### config.mk
export PLATFORM = ihp-sg13g2
export DESIGN_NAME = lif_array
export DESIGN_NICKNAME = d
export VERILOG_FILES = /design/src/rtl/lif_pkg.sv /design/src/rtl/lif_array_neuron.sv /design/src/rtl/lif_array.sv
export SDC_FILE = /design/constraint.sdc
export NUM_CORES = 1
export LEC_CHECK = 0
export BUFFER_PORTS_ARGS = -buffer_cell sg13g2_buf_2
export CORE_MARGIN = 25
export CORE_UTILIZATION = 45
export CTS_CLUSTER_DIAMETER = 40
export DETAILED_ROUTE_END_ITERATION = 8
export GPL_TIMING_DRIVEN = 0
export PLACE_DENSITY = 0.68
export SLEW_MARGIN = 20
export SYNTH_ARGS = -nofsm -noshare
export SYNTH_HDL_FRONTEND = slang
export SYNTH_HIERARCHICAL = 1
export SYNTH_SLANG_ARGS = --single-unit
### constraint.sdc
create_clock -name clk_i -period 3.57 [get_ports clk_i]
set_clock_uncertainty 0.15 [all_clocks]
set_input_delay 0.357 -clock clk_i [delete_from_list [all_inputs] [get_ports clk_i]]
set_output_delay 0.357 -clock clk_i [all_outputs]
set_load 0.005 [all_outputs]
### src/rtl/lif_pkg.sv
// Shared defaults and arithmetic helpers for the adaptive-threshold LIF neuron array.
package lif_pkg;

  localparam int unsigned DEF_N_NEURONS  = 4;
  localparam int unsigned DEF_W          = 8;
  localparam int unsigned DEF_LEAK_SHIFT = 1;
  localparam int unsigned DEF_THRESHOLD  = 128;
  localparam int unsigned DEF_THR_INC    = 5;
  localparam int unsigned DEF_THR_DEC    = 1;
  localparam int unsigned DEF_THR_MIN    = 75;
  localparam int unsigned DEF_THR_MAX    = 250;
  localparam int unsigned DEF_REFRACTORY = 3;
  localparam int unsigned DEF_CNT_W      = 16;

  // Bits needed to hold a popcount of n flags.
  function automatic int unsigned pop_width(input int unsigned n);
    return (n < 1) ? 1 : $clog2(n + 1);
  endfunction

  // a + b computed one bit wider than the operands, clamped to lim.
  function automatic logic [31:0] sat_add(input logic [31:0] a, input logic [31:0] b,
                                          input logic [31:0] lim);
    logic [32:0] s;
    s = {1'b0, a} + {1'b0, b};
    return (s > {1'b0, lim}) ? lim : s[31:0];
  endfunction

  // thr - dec, never dropping below floor_v; values already at/below the floor hold.
  function automatic logic [31:0] decay_floor(input logic [31:0] thr, input logic [31:0] dec,
                                              input logic [31:0] floor_v);
    if (thr <= floor_v) return thr;
    return ((thr - floor_v) >= dec) ? (thr - dec) : floor_v;
  endfunction

endpackage

### src/rtl/lif_array_neuron.sv
// One leaky integrate-and-fire neuron with adaptive threshold and refractory hold-off.
module lif_neuron
  import lif_pkg::*;
#(
  parameter int unsigned W          = DEF_W,
  parameter int unsigned LEAK_SHIFT = DEF_LEAK_SHIFT,
  parameter int unsigned THRESHOLD  = DEF_THRESHOLD,
  parameter int unsigned THR_INC    = DEF_THR_INC,
  parameter int unsigned THR_DEC    = DEF_THR_DEC,
  parameter int unsigned THR_MIN    = DEF_THR_MIN,
  parameter int unsigned THR_MAX    = DEF_THR_MAX,
  parameter int unsigned REFRACTORY = DEF_REFRACTORY
) (
  input  logic         clk,
  input  logic         rst_n,
  input  logic         en,
  input  logic [W-1:0] current,
  output logic         spike_next,
  output logic         spike,
  output logic [W-1:0] state,
  output logic [W-1:0] thr
);

  localparam int unsigned REFR_W   = (REFRACTORY > 0) ? $clog2(REFRACTORY + 1) : 1;
  localparam logic [31:0] SAT_MAX  = (32'd1 << W) - 32'd1;

  logic [REFR_W-1:0] refr, refr_next;
  logic [W-1:0]      state_next, thr_next;
  logic [31:0]       sum_sat, thr_decayed;

  always_comb begin
    state_next  = state;
    thr_next    = thr;
    refr_next   = refr;
    spike_next  = 1'b0;
    sum_sat     = sat_add(32'(state >> LEAK_SHIFT), 32'(current), SAT_MAX);
    thr_decayed = decay_floor(32'(thr), THR_DEC, THR_MIN);
    if (en) begin
      if (refr != '0) begin
        // Refractory: input is ignored but the threshold still relaxes.
        state_next = '0;
        refr_next  = refr - REFR_W'(1);
        thr_next   = W'(thr_decayed);
      end else if (sum_sat >= 32'(thr)) begin
        spike_next = 1'b1;
        state_next = '0;
        refr_next  = REFR_W'(REFRACTORY);
        thr_next   = W'(sat_add(32'(thr), THR_INC, THR_MAX));
      end else begin
        state_next = W'(sum_sat);
        thr_next   = W'(thr_decayed);
      end
    end
  end

  // Stage boundary: registered neuron state, one step per enabled edge.
  always_ff @(posedge clk) begin
    if (!rst_n) begin
      state <= '0;
      thr   <= W'(THRESHOLD);
      refr  <= '0;
      spike <= 1'b0;
    end else begin
      state <= state_next;
      thr   <= thr_next;
      refr  <= refr_next;
      spike <= spike_next;
    end
  end

endmodule

### src/rtl/lif_array.sv
// Parallel array of adaptive LIF neurons with a shared, clearable spike counter.
module lif_array
  import lif_pkg::*;
#(
  parameter int unsigned N_NEURONS  = DEF_N_NEURONS,
  parameter int unsigned W          = DEF_W,
  parameter int unsigned LEAK_SHIFT = DEF_LEAK_SHIFT,
  parameter int unsigned THRESHOLD  = DEF_THRESHOLD,
  parameter int unsigned THR_INC    = DEF_THR_INC,
  parameter int unsigned THR_DEC    = DEF_THR_DEC,
  parameter int unsigned THR_MIN    = DEF_THR_MIN,
  parameter int unsigned THR_MAX    = DEF_THR_MAX,
  parameter int unsigned REFRACTORY = DEF_REFRACTORY,
  parameter int unsigned CNT_W      = DEF_CNT_W
) (
  input  logic                   clk_i,
  input  logic                   rst_ni,
  input  logic                   en_i,
  input  logic [N_NEURONS*W-1:0] current_i,
  input  logic                   cnt_clr_i,
  output logic [N_NEURONS-1:0]   spike_o,
  output logic [N_NEURONS*W-1:0] state_o,
  output logic [N_NEURONS*W-1:0] thr_o,
  output logic [CNT_W-1:0]       spike_cnt_o
);

  localparam int unsigned POP_W = pop_width(N_NEURONS);

  logic [N_NEURONS-1:0] spike_next;
  logic [POP_W-1:0]     pop;

  for (genvar i = 0; i < N_NEURONS; i++) begin : g_neuron
    lif_neuron #(
      .W(W), .LEAK_SHIFT(LEAK_SHIFT), .THRESHOLD(THRESHOLD), .THR_INC(THR_INC),
      .THR_DEC(THR_DEC), .THR_MIN(THR_MIN), .THR_MAX(THR_MAX), .REFRACTORY(REFRACTORY)
    ) u_neuron (
      .clk        (clk_i),
      .rst_n      (rst_ni),
      .en         (en_i),
      .current    (current_i[i*W +: W]),
      .spike_next (spike_next[i]),
      .spike      (spike_o[i]),
      .state      (state_o[i*W +: W]),
      .thr        (thr_o[i*W +: W])
    );
  end

  // Count the spikes being registered this edge so the counter tracks spike_o exactly.
  always_comb begin
    pop = '0;
    for (int i = 0; i < N_NEURONS; i++) pop = pop + POP_W'(spike_next[i]);
  end

  // Stage boundary: spike counter; clear reloads with this edge's spikes so none are lost.
  always_ff @(posedge clk_i) begin
    if (!rst_ni)        spike_cnt_o <= '0;
    else if (cnt_clr_i) spike_cnt_o <= CNT_W'(pop);
    else                spike_cnt_o <= spike_cnt_o + CNT_W'(pop);
  end

endmodule

==> results.toml, run 1 <==
[outcome]
outcome = "complete, but fails checks"
violations = "fanout limit"

[logic_synthesis]
synth_area_leader_cell = "dfrbpq_1"
yosysMostFrequentCell = "nand2_1"
yosysWarnings = 7
syn_area_sq_mm = 0.0167
synth_cell_types = 38
synth-seq-cells = 92
yosys_most_used_dff = "dfrbpq_1"
synthTopCellsByCount = "nand2_1, o21ai_1, a21oi_1, nor2_1, dfrbpq_1"
synth_top_area_share_pct = 26.9
syn_avg_cell_area_sq_um = 12.5
ys_top_cells_by_area = "dfrbpq_1, o21ai_1, nand2_1"
syn_inst = 1335
synth.yosys.seq_area_share_pct = 26.9

[hold_path]
hold_start = "g_neuron[0].u_neuron/state[4]"
holdPathEnd = "g_neuron[0].u_neuron/state[4]"
hold-path-cell-count = 2
min_path_type = "register to register"

[floorplanning]
fp.dieH_um = 243
std_cell_rows = 50
initial_utilization_pct = 46.1
fp.dieW_um = 243
ios = 120
taps = 0
coreArea_sq_mm = 0.0363
dieArea_sq_mm = 0.0589

[sta]
worst_pin_slew_ns = 0.348
setup_slack_ns = 0.210
post-route-period-util_pct = 94.1
slew_headroom_pct = 86.1
drv_slew = 0
hold_viol_final = 0
clock.fmax_mhz = 298
drv_fanout = 1
setup_viol = 0
tns_ns = 0
period_needed_ns = 3.36
hold_ws_ns = 0.134

[cells_and_area]
syn_to_final_growth_pct = 18.9
antennaDiodeCount = 0
multi_input_area_sq_mm = 0.0110
regArea_sq_mm = 0.00451
layout.nets = 1686
fillers = 2184
layout-drive-gt1-share_pct = 12.8
postLayoutCoreUtil_pct = 54.8

[critical_path]
cp-end-kind = "register"
rr_startpoint = "g_neuron[0].u_neuron/state[1]"
critPathRequiredTime_ns = 3.59
cp_max_fo = 8
cp-startpoint = "g_neuron[0].u_neuron/state[1]"
worstPathArrival_ns = 3.38
path_class = "register to register"
reg2reg_slack_ns = 0.21
rr_endpoint = "spike_cnt_o[11]"
reg2regPathDepth = 23
critPathLaunchType = "register"

[grt]
busiest_layer = "Metal2"
grt_use_total_pct = 9.24
antenna_found_initial = 0
overflow = 0
grt_use_metal2_pct = 23.0
grt_pass1_vias = 10200
grt_max_degree = 17
grt_pass1_wl_um = 65300
grt.metal4_usage_pct = 0.259
grtUsagemetal3_pct = 14.6

[cts]
cts_num_sinks = 92
htreeDepth = 4
postCtsHoldBufs = 0
tritoncts = "done"
cts_buffers = 17
clk_path_buf_depth = 2
path_clk_slew_ns = 0.03
clk_latency_ns = 0.30
cts-root-buf = "buf_8"

[detailed_routing]
vias_per_cell = 6.39
routed_wl_um = 41300
vias = 10600
drtIter0Drc = 719
drc_errors = 0
postRouteAntennaNets = 0
firstDrtPassIters = 5
post_drt_wl_per_cell_um = 25.0

[pwr]
irDropWorstVdd_mv = 3.93
p_leak_uw = 1.11
power_uw = 5420
powerDensity_mw_per_mm2 = 273

[placed_design]
post-dp-hpwl_um = 32800
dp_slack_ns = -0.341
port_buffers = 115
gp_congestion = 0.522

[flow_run]
maxCapViolCount = 0
-- critical path, stage by stage, from the launching register on --
cell and delay (ns):
dfrbpq_1 0.24, a21o_1 0.15, a221oi_1 0.27, buf_1 0.14, or3_2 0.10, nand2_2 0.06
a221oi_1 0.18, o21ai_1 0.13, or4_1 0.22, buf_2 0.11, a21o_1 0.13, buf_8 0.08
buf_2 0.12, inv_2 0.08, buf_8 0.09, buf_1 0.15, a21oi_2 0.05, o21ai_1 0.10
buf_2 0.12, nand4_1 0.11, buf_4 0.11, buf_2 0.11, or4_1 0.17, a21oi_1 0.07
-- flip-flops by register name (all words and copies together), names as in the netlist --
signal,flops
g_neuron.u_neuron/thr,32
g_neuron.u_neuron/state,32
g_neuron.u_neuron/spike,4
g_neuron.u_neuron/refr,8
spike_cnt_o,16
-- final cells by class --
class / instances / area share [%]
Multi-Input combinational cell: 1101 / 55.3
Inverter: 61 / 1.72
Tie cell: 92 / 3.36
Sequential cell: 92 / 22.7
Buffer: 76 / 4.24
Clock buffer: 17 / 3.77
Clock inverter: 4 / 0.109
Timing Repair Buffer: 209 / 8.81
-- per-layer routing --
metal   vias to the layer above  routed length, um
Metal1                     5398                  -
Metal2                     4775              20600
Metal3                      389              18400
Metal4                        0               2260
Metal5                        -                  0
-- power by group --
| group | switching [uW] | internal, uW |
|---|---|---|
| combinational | 1440 | 1060 |
| clock | 346 | 674 |
| sequential | 175 | 1720 |
| total | 1970 | 3450 |
-- kinds of logic (layout without fill, tap and decap cells) --
kind of cell | count (synthesis) | in the layout | synth area share, %
AOI/OAI and AO/OA | 409 | 409 | 25.9
buffers and inverters | 137 | 367 | 7.07
muxes | 9 | 9 | 1.50
other | 5 | 92 | 0.217
xor gates and xnor gates | 53 | 53 | 4.60
DFF | 92 | 92 | 26.9
and+or+nand+nor | 630 | 630 | 33.8
-- cells in the final DEF (no fill, tap or decap), drive strengths merged --
cell      n
a21o     69
a21oi   116
a221oi   57
a22oi    31
and2     45
and3     15
and4      5
buf     302
dfrbpq   92
inv      65
mux2      5
mux4      4
nand2   150
nand2b   60
nand3    78
nand3b    6
nand4    20
nor2    101
nor3     31
nor4     38
o21ai   136
or2      59
or3      13
or4       9
tiehi    92
xnor2    39
xor2     14
-- stage by stage --
step	cell area, sq um	std cells
floorplan	17400	1422
global placement	18400	1537
detailed placement	18900	1604
CTS	19700	1633
global route	19900	1652
finish	19900	1652
-- timing repair --
action	in CTS	in global routing
setup buffers	8	19
pin swaps	5	14
gates resized for setup	0	9
endpoints found under the setup margin	5	15
-- worst max path at each step --
stage	end	depth (start not counted)
6_report	spike_cnt_o[11]	23
5_1_grt	spike_cnt_o[11]	24
4_1_cts	spike_cnt_o[11]	21
3_5_place_dp	spike_cnt_o[12]	22
3_3_place_gp	spike_cnt_o[9]	19
2_1_floorplan	spike_cnt_o[11]	18
No activity file was read; power rests on OpenSTA's default activity.
==> run 2: changes to the inputs <==
Settings changed: CELL_PAD_IN_SITES_DETAIL_PLACEMENT set to 1, CELL_PAD_IN_SITES_GLOBAL_PLACEMENT set to 2, CORE_UTILIZATION 45 to 37, PLACE_DENSITY 0.68 to 0.86.
==> run 2 against run 1 <==
Compared with the run above: the flow still finishes with violations (fanout limit); power rose by 1.4%; utilization fell by 9.6 points; sequential power barely moved; die area rose by 17%; via count fell by 0.10%; final area rose by 0.36%; combinational power rose by 2%.
==> results.toml, run 2 (synthesized netlist as in run 1, its figures left out) <==
[pwr]
powerDensity_mw_per_mm2 = 275
p_leak_uw = 1.44
internal_power_uw = 3460
p_sw_uw = 2030
irDropWorstVdd_mv = 5.65
pwr-share-comb_pct = 46.5
p_seq_share_pct = 34.7
clkPwrFrac_pct = 18.8
swShare_pct = 37.0
power_uw = 5490

[detailed_routing]
routed_wl_um = 46400
vias = 10600
firstDrtPassIters = 5
post_drt_wl_per_cell_um = 27.9
postRouteAntennaNets = 0
drc_errors = 0
vias_per_cell = 6.35
drtIter0Drc = 656

[sta]
worst_pin_slew_ns = 0.381
period_needed_ns = 3.40
clock.fmax_mhz = 295
drv_slew = 0
slew_headroom_pct = 84.8
setup_viol = 0
hold_viol_final = 0
post-route-period-util_pct = 95.1
tns_ns = 0
drv_fanout = 1
setup_slack_ns = 0.175

[outcome]
violations = "fanout limit"
outcome = "complete, but fails checks"

[cells_and_area]
layout-drive-gt1-share_pct = 12.9
fillers = 3355
regArea_sq_mm = 0.00451
fin_cells = 1661
syn_to_final_growth_pct = 19.3
reg.largest.list = "g_neuron.u_neuron/state x32, g_neuron.u_neuron/thr x32, spike_cnt_o x16"
layout.nets = 1695
postLayoutCoreUtil_pct = 45.2
multi_input_area_sq_mm = 0.0110
antennaDiodeCount = 0
layout_commonest_cell = "nand2_1"
final_cell_mix = "nand2_1, buf_2, o21ai_1, buf_1, a21oi_1"

[floorplanning]
initial_utilization_pct = 37.9
coreArea_sq_mm = 0.0441
dieArea_sq_mm = 0.0690
ios = 120
fp.dieH_um = 263
std_cell_rows = 55
fp.dieW_um = 263
taps = 0

[hold_path]
holdPathEnd = "g_neuron[1].u_neuron/state[4]"
hold_start = "g_neuron[1].u_neuron/state[4]"
hold-path-cell-count = 2
min_path_type = "register to register"

[cts]
cts_num_sinks = 92
postCtsHoldBufs = 0
cts_buffers = 17
cts-root-buf = "buf_8"
clk_latency_ns = 0.31
htreeDepth = 4
tritoncts = "done"
path_clk_slew_ns = 0.03
clk_path_buf_depth = 2

[placed_design]
post-dp-hpwl_um = 37200
gp_congestion = 0.515
port_buffers = 115
dp_slack_ns = -0.360
dpl.cell_count = 1604

[grt]
grt_max_degree = 17
grt_pass1_wl_um = 73800
grt_use_total_pct = 8.90
grt_pass1_vias = 11000
antenna_found_initial = 0
overflow = 0

[critical_path]
critPathMaxStageDelay_ns = 0.26
worst-path-stages = 22
worstPathArrival_ns = 3.42
crit_chain = "a21o_1, a221oi_1, buf_1, o21ai_1, nand2_2, a221oi_1, o21ai_1, or4_1, buf_2, a21o_1, buf_8, buf_2, inv_2, buf_8, buf_2, nand3_1, nand3_1, nand4_1, buf_4, buf_2, or3_1, a21oi_1"
reg2regPathDepth = 22
rr_startpoint = "g_neuron[1].u_neuron/state[1]"
rr_endpoint = "spike_cnt_o[12]"
critPathRequiredTime_ns = 3.59
path_buf_inv = 9
slowest_stage = "dfrbpq_1"
reg2reg_slack_ns = 0.17
critPathLaunchType = "register"
critPathTopFamily = "compound AO/OA/AOI/OAI gates"
path_class = "register to register"
cp_max_fo = 8
path_common_cell = "buf_2"
cp-end-kind = "register"

[flow_run]
maxCapViolCount = 0
run 2: power groups by stage:
stage	Clock (uW)	Combinational, uW	Sequential (uW)
final	1030	2560	1900
after global routing	1100	2860	1940
after CTS	1060	2510	1910
after detailed placement	0	2490	1920
after global placement	0	2370	1930
after floorplan	0	1740	1860
run 2: layout make-up:
type	instances	area share [%]
Tie cell	92	3.35
Buffer	76	4.23
Multi-Input combinational cell	1101	55.1
Timing Repair Buffer	218	9.13
Clock buffer	17	3.76
Clock inverter	4	0.109
Sequential cell	92	22.6
Inverter	61	1.72
run 2: worst max path at each step:
| stage | start | endpoint | slack (ns) |
|---|---|---|---|
| after floorplan | current_i[0] | spike_cnt_o[11] | 0.79 |
| after global placement | current_i[24] | spike_cnt_o[1] | 0.22 |
| after detailed placement | current_i[0] | spike_cnt_o[12] | -0.36 |
| after CTS | g_neuron[1].u_neuron/state[1] | spike_cnt_o[9] | 0.0002 |
| after global routing | g_neuron[1].u_neuron/state[1] | spike_cnt_o[9] | -0.02 |
| final | g_neuron[1].u_neuron/state[1] | spike_cnt_o[12] | 0.17 |
run 2: stage by stage:
step                instance area (sq um)  hold slack (ns)
floorplan                           17400            0.136
global placement                    18400            0.142
detailed placement                  18900            0.127
CTS                                 19800            0.135
global route                        20000            0.156
finish                              20000            0.138
run 2: worst register-to-register path, stage by stage, from the launching register on:
cell	delay (ns)
dfrbpq_1	0.26
a21o_1	0.18
a221oi_1	0.16
buf_1	0.11
o21ai_1	0.20
nand2_2	0.09
a221oi_1	0.19
o21ai_1	0.13
or4_1	0.23
buf_2	0.11
a21o_1	0.13
buf_8	0.08
buf_2	0.12
inv_2	0.11
buf_8	0.10
buf_2	0.12
nand3_1	0.12
nand3_1	0.12
nand4_1	0.12
buf_4	0.11
buf_2	0.11
or3_1	0.14
a21oi_1	0.07
run 2: layer usage:
metal	track usage, %	vias to the layer above	wire length, um
Metal5	0	-	0
Metal3	13.6	171	20200
Metal2	23.0	4969	25500
Metal1	-	5411	-
Metal4	0	0	745
run 2: timing repair:
action	4_1_cts	5_1_grt
pin swaps	7	15
gates resized for setup	0	13
hold endpoints to repair	0	0
setup buffers	12	24
endpoints found under the setup margin	5	16
==> run 3: changes to the inputs <==
Settings changed: CELL_PAD_IN_SITES_DETAIL_PLACEMENT 1 to 0, CELL_PAD_IN_SITES_GLOBAL_PLACEMENT 2 to 1, CORE_UTILIZATION 37 to 45, CTS_CLUSTER_DIAMETER 40 to 100, HOLD_SLACK_MARGIN set to 0.12, PLACE_DENSITY 0.86 to 0.85.
==> run 3 against run 2 <==
Compared with the run above: the flow still finishes with violations (fanout limit); critical endpoint is now spike_cnt_o[9]; critical path type unchanged; sequential share of layout area up 0.070 points; highest routed layer is now Metal5; cell count down 0.42%; non-clock buffer count down 7.
==> results.toml, run 3 (synthesized netlist as in run 1, its figures left out) <==
[outcome]
outcome = "complete, but fails checks"
violations = "fanout limit"

[cells_and_area]
postLayoutCoreUtil_pct = 54.9
reg.largest.list = "g_neuron.u_neuron/state x32, g_neuron.u_neuron/thr x32, spike_cnt_o x16"
syn_to_final_growth_pct = 19.0
fin_cells = 1654
regArea_sq_mm = 0.00451
fillers = 2249
layout.nets = 1688
antennaDiodeCount = 0
layout_commonest_cell = "nand2_1"
layout-drive-gt1-share_pct = 13.1
final_cell_mix = "nand2_1, buf_2, o21ai_1, buf_1, a21oi_1"
multi_input_area_sq_mm = 0.0110

[floorplanning]
fp.dieH_um = 243
initial_utilization_pct = 46.1
fp.dieW_um = 243
std_cell_rows = 50
taps = 0
coreArea_sq_mm = 0.0363
dieArea_sq_mm = 0.0589
ios = 120

[cts]
clk_latency_ns = 0.30
clk_path_buf_depth = 2
cts-root-buf = "buf_8"
path_clk_slew_ns = 0.03
cts_buffers = 17
htreeDepth = 4
tritoncts = "done"
cts_num_sinks = 92

[sta]
period_needed_ns = 3.37
clock.fmax_mhz = 296
worst_pin_slew_ns = 0.380
rsz0062_at_grt = "false"
drv_slew = 0
setup_viol = 0
slew_headroom_pct = 84.8
drv_fanout = 1
hold_ws_ns = 0.137
post-route-period-util_pct = 94.5
hold_viol_final = 0

[grt]
grt_max_degree = 17
grt_use_total_pct = 9.38
grt_pass1_vias = 10400
grt.metal4_usage_pct = 0.222
grt_use_metal2_pct = 23.1
overflow = 0
grtUsagemetal3_pct = 15.1
antenna_found_initial = 0
grt_pass1_wl_um = 66400
busiest_layer = "Metal2"

[critical_path]
path_class = "register to register"
slowest_stage = "a221oi_1"
path_buf_inv = 8
path_common_cell = "buf_2"
cp-end-kind = "register"
critPathRequiredTime_ns = 3.59
critPathTopFamily = "compound AO/OA/AOI/OAI gates"
crit_chain = "a21o_1, a221oi_1, or3_2, nand2_2, a221oi_1, o21ai_1, or4_1, buf_2, a21o_1, buf_8, buf_2, inv_2, buf_8, buf_2, a21oi_2, o21ai_1, nand4_1, buf_4, buf_1, or3_1, a21oi_1"
worstPathArrival_ns = 3.39
cp_max_fo = 8
critPathMaxStageDelay_ns = 0.32
critPathLaunchType = "register"

[detailed_routing]
routed_wl_um = 42100
vias = 10600
wl_metal2_um = 21300
vias_per_cell = 6.40
drtIter0Drc = 849
dr_wl_metal3_um = 19000
firstDrtPassIters = 5
post_drt_wl_per_cell_um = 25.5
metal4WireLength_um = 1800
drc_errors = 0
postRouteAntennaNets = 0

[placed_design]
gp_congestion = 0.515
port_buffers = 115
post-dp-hpwl_um = 33300
dpl.cell_count = 1604

[pwr]
irDropWorstVdd_mv = 5.89
p_leak_uw = 1.09
power_uw = 5440
powerDensity_mw_per_mm2 = 273

[hold_path]
min_path_type = "register to register"

[flow_run]
maxCapViolCount = 0
-- run 3: changes by cell type in the layout (fill, tap and decap cells not counted) --
cell / delta
or2_1: -1
dfrbpq_2: +2
or2_2: +1
buf_1: -5
nor2_2: +1
nor2_1: -1
buf_2: -2
dfrbpq_1: -2
-- run 3: power by group --
group | internal, uW | switching [uW] | total [uW]
registers | 1720 | 180 | 1900
logic | 1060 | 1460 | 2530
clock network | 674 | 343 | 1020
total | 3460 | 1990 | 5440
-- run 3: repair_timing --
item / 4_1_cts / 5_1_grt
setup buffers: 5 / 24
hold buffers: 0 / 0
endpoints found under the hold margin: 0 / 0
gates resized for setup: 0 / 15
endpoints found under the setup margin: 5 / 16
pin swaps: 4 / 20
-- run 3: area by class of cell --
cell class | instances | area share, %
buffer | 76 | 4.24
clock buffer | 17 | 3.76
clock inverter | 4 | 0.109
inverter | 61 | 1.72
multi-input combinational | 1101 | 55.3
sequential | 92 | 22.7
tie | 92 | 3.35
timing repair buffer | 211 | 8.88
-- run 3: stage by stage --
stage | instance area [sq um] | setup slack [ns] | TNS, ns
floorplan | 17400 | 0.789 | 0
global placement | 18400 | 0.266 | 0
detailed placement | 18900 | -0.267 | -1.71
CTS | 19700 | 0.0260 | 0
global route | 19900 | 0.00426 | 0
finish | 19900 | 0.196 | 0
-- run 3: worst min-delay path: stages (launching register included) --
cell      delay [ns]
dfrbpq_1        0.18
nand2_1         0.04
o21ai_1         0.04
-- run 3: path summary, 6_finish.rpt --
kind	startpoint	endpoint	slack, ns	depth (start not counted)
hold reg to reg	g_neuron[1].u_neuron/state[4]	g_neuron[1].u_neuron/state[4]	0.14	2
setup / recovery	g_neuron[0].u_neuron/state[1]	spike_cnt_o[9]	0.20	21
hold / removal	g_neuron[1].u_neuron/state[4]	g_neuron[1].u_neuron/state[4]	0.14	2
setup reg to reg	g_neuron[0].u_neuron/state[1]	spike_cnt_o[9]	0.20	21
-- run 3: metal layers --
metal / share of wire (%) / vias to the layer above
Metal5: 0.033 / -
Metal4: 4.3 / 2
Metal3: 45 / 324
Metal2: 51 / 4866
Metal1: - / 5400
